### src/rtl/mem_arbiter.sv
// mem_arbiter: shares one memory_sync between the fetch and data ports, holding each access for LATENCY cycles.
// Optional feature: define ARB_ROUND_ROBIN_EN for alternating priority on simultaneous requests.
module mem_arbiter #(
   parameter int unsigned ADDR_W  = 32,
   parameter int unsigned DATA_W  = 32,
   parameter int unsigned LATENCY = 2
) (
   input  logic              clk,
   input  logic              reset,
   input  logic              i_req,
   input  logic [ADDR_W-1:0] i_addr,
   output logic [DATA_W-1:0] i_rdata,
   output logic              i_ready,
   input  logic              d_req,
   input  logic              d_rw,
   input  logic [ADDR_W-1:0] d_addr,
   input  logic [DATA_W-1:0] d_wdata,
   output logic [DATA_W-1:0] d_rdata,
   output logic              d_ready,
   output logic              m_enable,
   output logic              m_rw,
   output logic [ADDR_W-1:0] m_addr,
   output logic [DATA_W-1:0] m_wdata,
   input  logic [DATA_W-1:0] m_rdata,
   output logic              busy
);

   typedef enum logic [1:0] {IDLE, ACCESS, RESP} state_e;

   localparam logic [3:0] CNT_INIT = 4'(LATENCY - 1);

   state_e            state_q;
   logic [3:0]        cnt_q;
   logic              owner_q;   // 1 = data port
   logic              rw_q;
   logic [ADDR_W-1:0] addr_q;
   logic [DATA_W-1:0] wdata_q;
   logic [DATA_W-1:0] i_rdata_q;
   logic [DATA_W-1:0] d_rdata_q;
   logic              i_ready_q;
   logic              d_ready_q;
   logic              win_d;     // 1 = data port wins this IDLE cycle

`ifdef ARB_ROUND_ROBIN_EN
   logic last_q;                 // 1 = data was granted last

   always_comb begin
      win_d = d_req & (~i_req | ~last_q);
   end

   always_ff @(posedge clk or negedge reset) begin
      if (!reset) begin
         last_q <= 1'b0;
      end else if (state_q == IDLE && (i_req || d_req)) begin
         last_q <= win_d;
      end
   end
`else
   always_comb begin
      win_d = d_req;
   end
`endif

   always_ff @(posedge clk or negedge reset) begin
      if (!reset) begin
         state_q   <= IDLE;
         cnt_q     <= '0;
         owner_q   <= 1'b0;
         rw_q      <= 1'b1;
         addr_q    <= '0;
         wdata_q   <= '0;
         i_rdata_q <= '0;
         d_rdata_q <= '0;
         i_ready_q <= 1'b0;
         d_ready_q <= 1'b0;
      end else begin
         i_ready_q <= 1'b0;
         d_ready_q <= 1'b0;
         case (state_q)
            IDLE: begin
               if (i_req || d_req) begin
                  owner_q <= win_d;
                  rw_q    <= win_d ? d_rw : 1'b1;
                  addr_q  <= win_d ? d_addr : i_addr;
                  wdata_q <= d_wdata;
                  cnt_q   <= CNT_INIT;
                  state_q <= ACCESS;
               end
            end
            ACCESS: begin
               if (cnt_q == '0) begin
                  // Read data is sampled in the last cycle the memory is enabled.
                  if (rw_q) begin
                     if (owner_q) d_rdata_q <= m_rdata;
                     else         i_rdata_q <= m_rdata;
                  end
                  i_ready_q <= ~owner_q;
                  d_ready_q <= owner_q;
                  state_q   <= RESP;
               end else begin
                  cnt_q <= cnt_q - 4'd1;
               end
            end
            RESP:    state_q <= IDLE;
            default: state_q <= IDLE;
         endcase
      end
   end

   assign m_enable = (state_q == ACCESS);
   assign m_rw     = rw_q;
   assign m_addr   = addr_q;
   assign m_wdata  = wdata_q;
   assign i_rdata  = i_rdata_q;
   assign d_rdata  = d_rdata_q;
   assign i_ready  = i_ready_q;
   assign d_ready  = d_ready_q;
   assign busy     = (state_q != IDLE);

endmodule

### config.mk
export PLATFORM = asap7
export DESIGN_NAME = mem_arbiter
export DESIGN_NICKNAME = d
export VERILOG_FILES = /design/src/rtl/mem_arbiter.sv
export SDC_FILE = /design/constraint.sdc
export NUM_CORES = 1
export LEC_CHECK = 0
export BUFFER_PORTS_ARGS = -buffer_cell BUFx2_ASAP7_75t_R
export CAP_MARGIN = 20
export CORE_MARGIN = 1.5
export CORE_UTILIZATION = 30
export CORNER = WC
export CTS_CLUSTER_SIZE = 24
export DETAILED_ROUTE_END_ITERATION = 7
export GPL_ROUTABILITY_DRIVEN = 0
export HOLD_SLACK_MARGIN = 2.0
export MAX_ROUTING_LAYER = M5
export PLACE_DENSITY_LB_ADDON = 0.3
export RECOVER_POWER = 25
export SLEW_MARGIN = 20
export SYNTH_ARGS = -nofsm -noshare
export SYNTH_HDL_FRONTEND = slang
export SYNTH_SLANG_ARGS = --single-unit
export TNS_END_PERCENT = 100
### constraint.sdc
# times in ps, capacitances in fF
create_clock -name clk -period 510 [get_ports clk]
set_input_delay 51 -clock clk [delete_from_list [all_inputs] [get_ports clk]]
set_output_delay 51 -clock clk [all_outputs]
set_load 1 [all_outputs]
### asap7_excerpts/config.mk
# Some lines of asap7/config.mk
# A value set with ?= is a default, which the design's own settings replace.
export DONT_USE_CELLS          = *x1p*_ASAP7* *xp*_ASAP7*
export DONT_USE_CELLS          += SDF* ICG*
export IO_PLACER_H             ?= M4
export IO_PLACER_V             ?= M5
export MIN_ROUTING_LAYER       ?= M2
export MIN_CLK_ROUTING_LAYER   ?= M4
export MAX_ROUTING_LAYER       ?= M7
### asap7_excerpts/tech.lef
# Some lines of asap7/lef/asap7_tech_1x_201209.lef
LAYER M1
  TYPE ROUTING ;
  DIRECTION VERTICAL ;
  PITCH 0.036 ;
  WIDTH 0.018 ;
END M1
LAYER M2
  TYPE ROUTING ;
  DIRECTION HORIZONTAL ;
  WIDTH 0.018 ;
  PITCH 0.045 0.036 ;
END M2
LAYER M3
  TYPE ROUTING ;
  DIRECTION VERTICAL ;
  PITCH 0.036 ;
  WIDTH 0.018 ;
END M3
LAYER M4
  TYPE ROUTING ;
  DIRECTION HORIZONTAL ;
  PITCH 0.048 ;
  WIDTH 0.024 ;
END M4
LAYER M5
  TYPE ROUTING ;
  DIRECTION VERTICAL ;
  PITCH 0.048 ;
  WIDTH 0.024 ;
END M5
LAYER M6
  TYPE ROUTING ;
  DIRECTION HORIZONTAL ;
  PITCH 0.064 ;
  WIDTH 0.032 ;
END M6
LAYER M7
  TYPE ROUTING ;
  DIRECTION VERTICAL ;
  PITCH 0.064 ;
  WIDTH 0.032 ;
  TYPE ROUTING ;
  DIRECTION VERTICAL ;
END M7
# Some lines of asap7/lef/asap7sc7p5t_28_R_1x_220121a.lef
SITE asap7sc7p5t
  CLASS CORE ;
  SIZE 0.054 BY 0.270 ;
END asap7sc7p5t
### asap7_excerpts/setRC.tcl
# Some lines of asap7/setRC.tcl
# kohm/um and fF/um, for estimates until the routed wires are extracted.
set_layer_rc -layer M2 -resistance 4.62311E-02 -capacitance 1.84542E-01
set_layer_rc -layer M3 -resistance 3.63251E-02 -capacitance 1.53955E-01
set_layer_rc -layer M4 -resistance 2.03083E-02 -capacitance 1.89434E-01
set_layer_rc -layer M5 -resistance 1.93005E-02 -capacitance 1.71593E-01
set_layer_rc -layer M6 -resistance 1.18619E-02 -capacitance 1.76146E-01
set_layer_rc -layer M7 -resistance 1.25311E-02 -capacitance 1.47030E-01
set_wire_rc -signal -resistance 3.23151E-02 -capacitance 1.73323E-01
set_wire_rc -clock -resistance 5.13971E-02 -capacitance 1.44549E-01
### asap7_excerpts/cells.lib
/* Excerpt of the cell library that the flow read, with its values unchanged. Cells: for some kinds
   of gate, the type with the most instances after synthesis. Some cells of the worst setup path
   after layout are included. Some of that path's arcs have their delay table, with only the index
   points near the path's slews and loads. Of an arc's conditions, only those that set its delay on
   the path are kept. The other tables are samples, cut to their first index points. Units and
   nominal conditions, the same in each file, are given once. Everything else is left out. */
/* asap7/lib/NLDM/asap7sc7p5t_AO_RVT_SS_nldm_211120.lib.gz */
library (asap7sc7p5t_AO_RVT_SS_nldm_211120) {
  delay_model : table_lookup;
  capacitive_load_unit (1,ff);
  leakage_power_unit : "1pW";
  time_unit : "1ps";
  voltage_unit : "1V";
  nom_temperature : 100;
  nom_voltage : 0.63;
  operating_conditions (PVT_0P63V_100C) {
    process : 1;
    temperature : 100;
    voltage : 0.63;
  }
  lu_table_template (delay_template_7x7_x1) {
    variable_1 : input_net_transition;
    variable_2 : total_output_net_capacitance;
  }
  cell (AO21x1_ASAP7_75t_R) {
    area : 0.08748;
    leakage_power () {
      value : 1595.57;
    }
    pin (Y) {
      direction : output;
      function : "(A1 * A2) + (B)";
    }
    pin (A1) {
      direction : input;
      capacitance : 0.514506;
    }
    pin (A2) {
      direction : input;
      capacitance : 0.528252;
    }
    pin (B) {
      direction : input;
      capacitance : 0.529141;
    }
  }
  cell (AOI21x1_ASAP7_75t_R) {
    area : 0.11664;
    pin (Y) {
      direction : output;
      function : "(!A1 * !B) + (!A2 * !B)";
      timing () {
        related_pin : "B";
        timing_sense : negative_unate;
        timing_type : combinational;
        when : "(A1 * !A2)";
        cell_rise (delay_template_7x7_x1) {
          index_1 ("5, 10, 20");
          index_2 ("0.72, 1.44");
          values ( \
            "15.146, 19.8562", \
            "16.4854, 21.2389", \
            "19.4792, 24.1901" \
          );
        }
      }
    }
    pin (A1) {
      direction : input;
      capacitance : 1.02945;
    }
    pin (A2) {
      direction : input;
      capacitance : 0.885352;
    }
    pin (B) {
      direction : input;
      capacitance : 1.06635;
    }
  }
}
/* asap7/lib/NLDM/asap7sc7p5t_INVBUF_RVT_SS_nldm_220122.lib.gz */
library (asap7sc7p5t_INVBUF_RVT_SS_nldm_211120) {
  lu_table_template (delay_template_7x7_x1) {
    variable_1 : input_net_transition;
    variable_2 : total_output_net_capacitance;
  }
  cell (BUFx2_ASAP7_75t_R) {
    area : 0.0729;
    pin (Y) {
      direction : output;
      function : "A";
      timing () {
        related_pin : "A";
        timing_sense : positive_unate;
        timing_type : combinational;
        cell_rise (delay_template_7x7_x1) {
          index_1 ("20, 40, 80");
          index_2 ("1.44, 2.88");
          values ( \
            "29.897, 35.1704", \
            "36.702, 41.9959", \
            "46.8935, 52.3365" \
          );
        }
        cell_fall (delay_template_7x7_x1) {
          index_1 ("10, 20, 40");
          index_2 ("1.44, 2.88");
          values ( \
            "29.3422, 33.9744", \
            "32.9584, 37.607", \
            "39.9892, 44.6455" \
          );
        }
      }
    }
    pin (A) {
      direction : input;
      capacitance : 0.5065;
    }
  }
  cell (BUFx3_ASAP7_75t_R) {
    area : 0.08748;
    pin (Y) {
      direction : output;
      function : "A";
      timing () {
        related_pin : "A";
        timing_sense : positive_unate;
        timing_type : combinational;
        cell_fall (delay_template_7x7_x1) {
          index_1 ("20, 40");
          index_2 ("11.52, 23.04, 46.08");
          values ( \
            "49.1311, 68.0859, 105.434", \
            "56.0753, 74.8951, 112.239" \
          );
        }
      }
    }
    pin (A) {
      direction : input;
      capacitance : 0.587707;
    }
  }
  cell (INVx1_ASAP7_75t_R) {
    area : 0.04374;
    leakage_power () {
      value : 707.158;
    }
    pin (Y) {
      direction : output;
      function : "!A";
    }
    pin (A) {
      direction : input;
      capacitance : 0.578766;
    }
  }
}
/* asap7/lib/NLDM/asap7sc7p5t_OA_RVT_SS_nldm_211120.lib.gz */
library (asap7sc7p5t_OA_RVT_SS_nldm_211120) {
  lu_table_template (delay_template_7x7_x1) {
    variable_1 : input_net_transition;
    variable_2 : total_output_net_capacitance;
  }
  cell (OA211x2_ASAP7_75t_R) {
    area : 0.11664;
    pin (Y) {
      direction : output;
      function : "(A1 * B * C) + (A2 * B * C)";
      timing () {
        related_pin : "B";
        timing_sense : positive_unate;
        timing_type : combinational;
        when : "(A1 * A2 * C)";
        cell_fall (delay_template_7x7_x1) {
          index_1 ("80, 160");
          index_2 ("1.44, 2.88, 5.76");
          values ( \
            "79.7972, 85.8514, 95.6142", \
            "105.545, 112.206, 122.343" \
          );
        }
      }
      timing () {
        related_pin : "C";
        timing_sense : positive_unate;
        timing_type : combinational;
        when : "(A1 * A2 * B)";
        cell_fall (delay_template_7x7_x1) {
          index_1 ("40, 80");
          index_2 ("1.44, 2.88");
          values ( \
            "67.6786, 73.9354", \
            "82.7357, 88.9136" \
          );
        }
      }
    }
    pin (A1) {
      direction : input;
      capacitance : 0.452518;
    }
    pin (A2) {
      direction : input;
      capacitance : 0.481403;
    }
    pin (B) {
      direction : input;
      capacitance : 0.364942;
    }
    pin (C) {
      direction : input;
      capacitance : 0.375156;
    }
  }
}
/* asap7/lib/NLDM/asap7sc7p5t_SEQ_RVT_SS_nldm_220123.lib */
library (asap7sc7p5t_SEQ_RVT_SS_nldm_220123) {
  lu_table_template (delay_template_7x7) {
    variable_1 : input_net_transition;
    variable_2 : total_output_net_capacitance;
  }
  power_lut_template (passive_power_template_7x1) {
    variable_1 : input_transition_time;
  }
  cell (DFFASRHQNx1_ASAP7_75t_R) {
    area : 0.37908;
    leakage_power () {
      value : 4004.39;
    }
    pin (QN) {
      direction : output;
      function : "IQN";
      timing () {
        related_pin : "CLK";
        timing_sense : non_unate;
        timing_type : rising_edge;
        cell_fall (delay_template_7x7) {
          index_1 ("10, 20, 40, 80");
          index_2 ("1.44, 2.88");
          values ( \
            "91.5516, 105.75", \
            "95.2297, 109.433", \
            "102.134, 116.347", \
            "113.186, 127.4" \
          );
        }
      }
    }
    pin (CLK) {
      direction : input;
      capacitance : 0.433982;
      internal_power () {
        when : "(!D * !RESETN * !SETN * !QN)";
        rise_power (passive_power_template_7x1) {
          index_1 ("5, 10, 20");
          values ( \
            "0.212268, 0.210696, 0.208206" \
          );
        }
      }
    }
    pin (D) {
      direction : input;
      capacitance : 0.527811;
    }
    pin (RESETN) {
      direction : input;
      capacitance : 0.704025;
    }
    pin (SETN) {
      direction : input;
      capacitance : 1.02641;
    }
    ff (IQN,IQNN) {
      clear : "!SETN";
      clocked_on : "CLK";
      next_state : "!D";
      preset : "!RESETN";
    }
  }
}
### Use of the excerpt's cells after synthesis

Cells by type:

| cell type | count | area of all instances (µm²) |
|---|---|---|
| INVx1 | 171 | 7.480 |
| DFFASRHQNx1 | 138 | 52.313 |
| AO21x1 | 40 | 3.499 |
| AOI21x1 | 35 | 4.082 |
| OA211x2 | 34 | 3.966 |
| BUFx2 | 24 | 1.750 |
| BUFx3 | 7 | 0.612 |
| other types (18) | 215 | 21.054 |
| total | 664 | 94.755 |

### Cell delays on the worst setup path of the routed design

With extracted wires. A load is pins plus wire; the timer also models wire resistance, so a delay can differ from the table's value at that load.

| start of the path | value |
|---|---|
| kind | flip-flop to flip-flop |
| clock arrival at the launching flip-flop | 122.5 ps |

Arc by arc:

| cell type | timing arc | edge in and out | input wire delay (ps) | input slew (ps) | fanout | output load (fF) | arc delay (ps) | output arrival (ps) |
|---|---|---|---|---|---|---|---|---|
| DFFASRHQNx1 | CLK->QN | rise->fall | 0.0 | 22.9 | 4 | 2.57 | 107.2 | 229.8 |
| OA211x2 | C->Y | fall->fall | 0.3 | 57.3 | 2 | 1.15 | 72.9 | 303.0 |
| BUFx3 | A->Y | fall->fall | 0.1 | 22.6 | 47 | 27.33 | 64.9 | 367.9 |
| OA211x2 | B->Y | fall->fall | 19.7 | 125.0 | 1 | 0.54 | 90.3 | 478.0 |
| BUFx2 | A->Y | fall->fall | 0.0 | 22.4 | 1 | 1.10 | 32.7 | 510.7 |
| AOI21x1 | B->Y | fall->rise | 0.1 | 13.2 | 1 | 0.72 | 17.4 | 528.2 |
| BUFx2 | A->Y | rise->rise | 0.1 | 39.6 | 1 | 0.83 | 34.3 | 562.5 |

| end of the path | value |
|---|---|
| arrival time | 562.6 ps |
| data required time | 600.3 ps |
| setup slack | 37.7 ps |

==> results.md <==
* Status: complete, but fails checks
* Violated checks: slew limit
* First-pass GRT wire length at 3950 um
* M4 GRT Util at 4.22%
* Ys async rst share at 100%
* Clock sinks at 138
* Ports at 266
* R2r endpoint: m_addr[9]
* Multi-input gate area at 31.4 um2
* Detailed-route wire length per cell at 1.80 um
* Vias in the first global route at 7784
* Std-Cell Core Area at 311 um2
* Fin crit period at 472 ps
* CP startpoint kind: register
* Max Cap Violations at 0
* Delay of the slowest critical-path stage at 107 ps
* Relative slew slack at -61.0%
* Remaining DRCs at 0
* Final setup viols at 0
* CTS root buf: BUFx4
* Total power at 1.45 mW
* Worst Setup SP: state_q[0]
* Chip height at 20.8 um
* Gr usage total at 9.29%
* Clock Tree Buf Depth at 2
* Total number of vias at 7927
* Final Max Tran Viols at 72
* GRT M3 Usage at 12.8%
* Worst Reg-to-Reg Cells at 6
* Crit-path cells: OA211x2, BUFx3, OA211x2, BUFx2, AOI21x1, BUFx2
* WP data required at 600 ps
* Unrepaired setup endpoints after global routing: false
* Seq cells post-synth at 138
* Post-synthesis area per instance at 0.143 um2
* Hold Buf Count CTS at 198
* Largest net degree at the start of global routing at 72
* Slowest cell on the critical path: DFFASRHQNx1
* Fmax at 2.12 GHz
* CP arrival at 563 ps
* Critical path type: register to register
* H-tree levels at 4
* Placed instance area at 122 um2
* Nets at 1411
* Chip Width at 20.8 um
* Register area at 52.3 um2
* Crit path to: m_addr[9]
* Period utilisation layout at 92.6%
* Starting Density at 30.5%
* Pwr Density at 10200 nW/um2
* Maximum VDD drop at 3420 uV
* Skew-Pair Late Insertion Delay at 124 ps
* Final WL at 2560 um
* Worst Path Max Fanout at 47
* Critical path endpoint category: register
* Slew at the pin with the worst max-slew slack at 515 ps
* Ratio of cells with drive above 1 in the final layout at 53.7%
* CTS tree: done
* Die Footprint at 431 um2
* DRT iter0 DRCs at 139
* Final Hold Vio Count at 0
* Post-Syn Area at 94.8 um2
* Worst Hold Class: input port to register
* ANT cells at 0
* ANT nets after route at 0
* Post-synth cell types at 25
* Worst r2r src: state_q[0]
* Reg clk slew, reported paths at 25 ps
* CP delay by family, top: compound AO/OA/AOI/OAI gates
* Number of buffers created by CTS at 17
* Synth Instances at 664
* Final Skew at 8.55 ps
* Vias/cell at 5.58
* Pre-antenna DRT Iters at 3
* GRT busiest layer: M2
* Worst path depth at 6
* Sum Neg Setup Slack at 0 ps
* Global route overflow at 0
* Post-CTS Setup Bufs at 0
* Static Leak at 1370 nW
* Synthesis-to-finish area growth at 50.3%
* Hpwl dp at 1800 um
* Fill cells at 1640
* Post-synthesis sequential area ratio at 55.2%
* M2 Use GR at 15.9%
* Primary FF master, synth: DFFASRHQNx1
* CP bufs+invs at 3
* Synth Warn # at 1
* PortBufs at 265
* R2r setup slk at 38 ps
* Post-route cell area at 142 um2
* Row count at 65
## layer usage
metal,wire length [um],share of wire (%)
M6,0,0
M7,0,0
M5,127,5.0
M4,338,13
M3,1090,42
M2,1010,39
## how the worst min path moves through the flow
| stage | end | depth (start not counted) | startpoint |
|---|---|---|---|
| CTS | m_addr[15] | 5 | d_addr[15] |
| detailed placement | i_rdata[22] | 1 | reset |
| floorplan | m_rw | 0 | reset |
| global route | m_wdata[23] | 4 | d_wdata[23] |
| finish | m_addr[26] | 5 | d_addr[26] |
| global placement | m_addr[11] | 1 | m_addr[11] |
## power by group
part	internal, mW	leakage [nW]	switching, mW
Combinational	0.386	932	0.304
Sequential	0.446	339	0.0683
Clock	0.140	102	0.108
## cells in the mapped netlist (all sizes together), types with 2 or more instances
library cell	number	area (um2)
BUF	36	3.53
AND5	2	0.583
NAND2	35	3.06
AND4	2	0.219
OR2	33	2.89
AO21	68	6.36
INV	171	7.48
AND3	2	0.175
DFFASRHQN	138	52.3
OA21	32	3.27
OAI21	2	0.233
AOI21	35	4.08
OA211	34	3.97
AND2	37	3.24
NOR2	32	2.80
## tightest hold or removal path: stages
cell,delay (ps)
BUFx2,23
NAND2x1,12
OA211x2,33
BUFx2,26
AOI21x1,10
## state kept, by name (all words and copies together), names as in the netlist
name	flops
state_q	2
m_wdata	32
i_ready	1
m_rw	1
owner_q	1
d_rdata	32
d_ready	1
m_addr	32
i_rdata	32
cnt_q	4
## through the flow
stage	hold slack [ps]	setup slack (ps)	util, %	instances
finish	7.04	37.7	45.8	1421
global route	2.07	25.4	45.8	1421
CTS	2.10	37.7	45.5	1403
detailed placement	82.4	44.7	39.1	1173
global placement	83.4	49.6	39.1	1173
floorplan	8.16	124	-	801
## cells by family after synthesis
| logic type | share of synthesized area [%] |
|---|---|
| and+or+nand+nor | 13.8 |
| DFF | 55.2 |
| buffers and inverters | 11.6 |
| other | 0.0462 |
| AOI/OAI and AO/OA | 19.4 |
## cells in the final DEF, fill, tap and decap left out, types with 3 or more instances in the layout
cell type	count
BUFx2	488
TIEHIx1	138
OA21x2	32
INVx4	6
AOI21x1	35
NOR2x1	32
BUFx10	18
NAND2x1	35
INVx1	171
OR2x2	33
OA211x2	34
AO21x1	40
AO21x2	28
BUFx3	3
DFFASRHQNx1	138
AND2x2	37
## layout make-up
class / instances / area share [%]
clock buffer: 21 / 2.90
clock inverter: 11 / 0.727
inverter: 171 / 5.25
multi-input combinational: 318 / 22.0
sequential: 138 / 36.7
tap: 130 / 2.66
tie: 138 / 4.24
timing repair buffer: 494 / 25.5
Note: power is estimated with default switching activity, not from simulation.
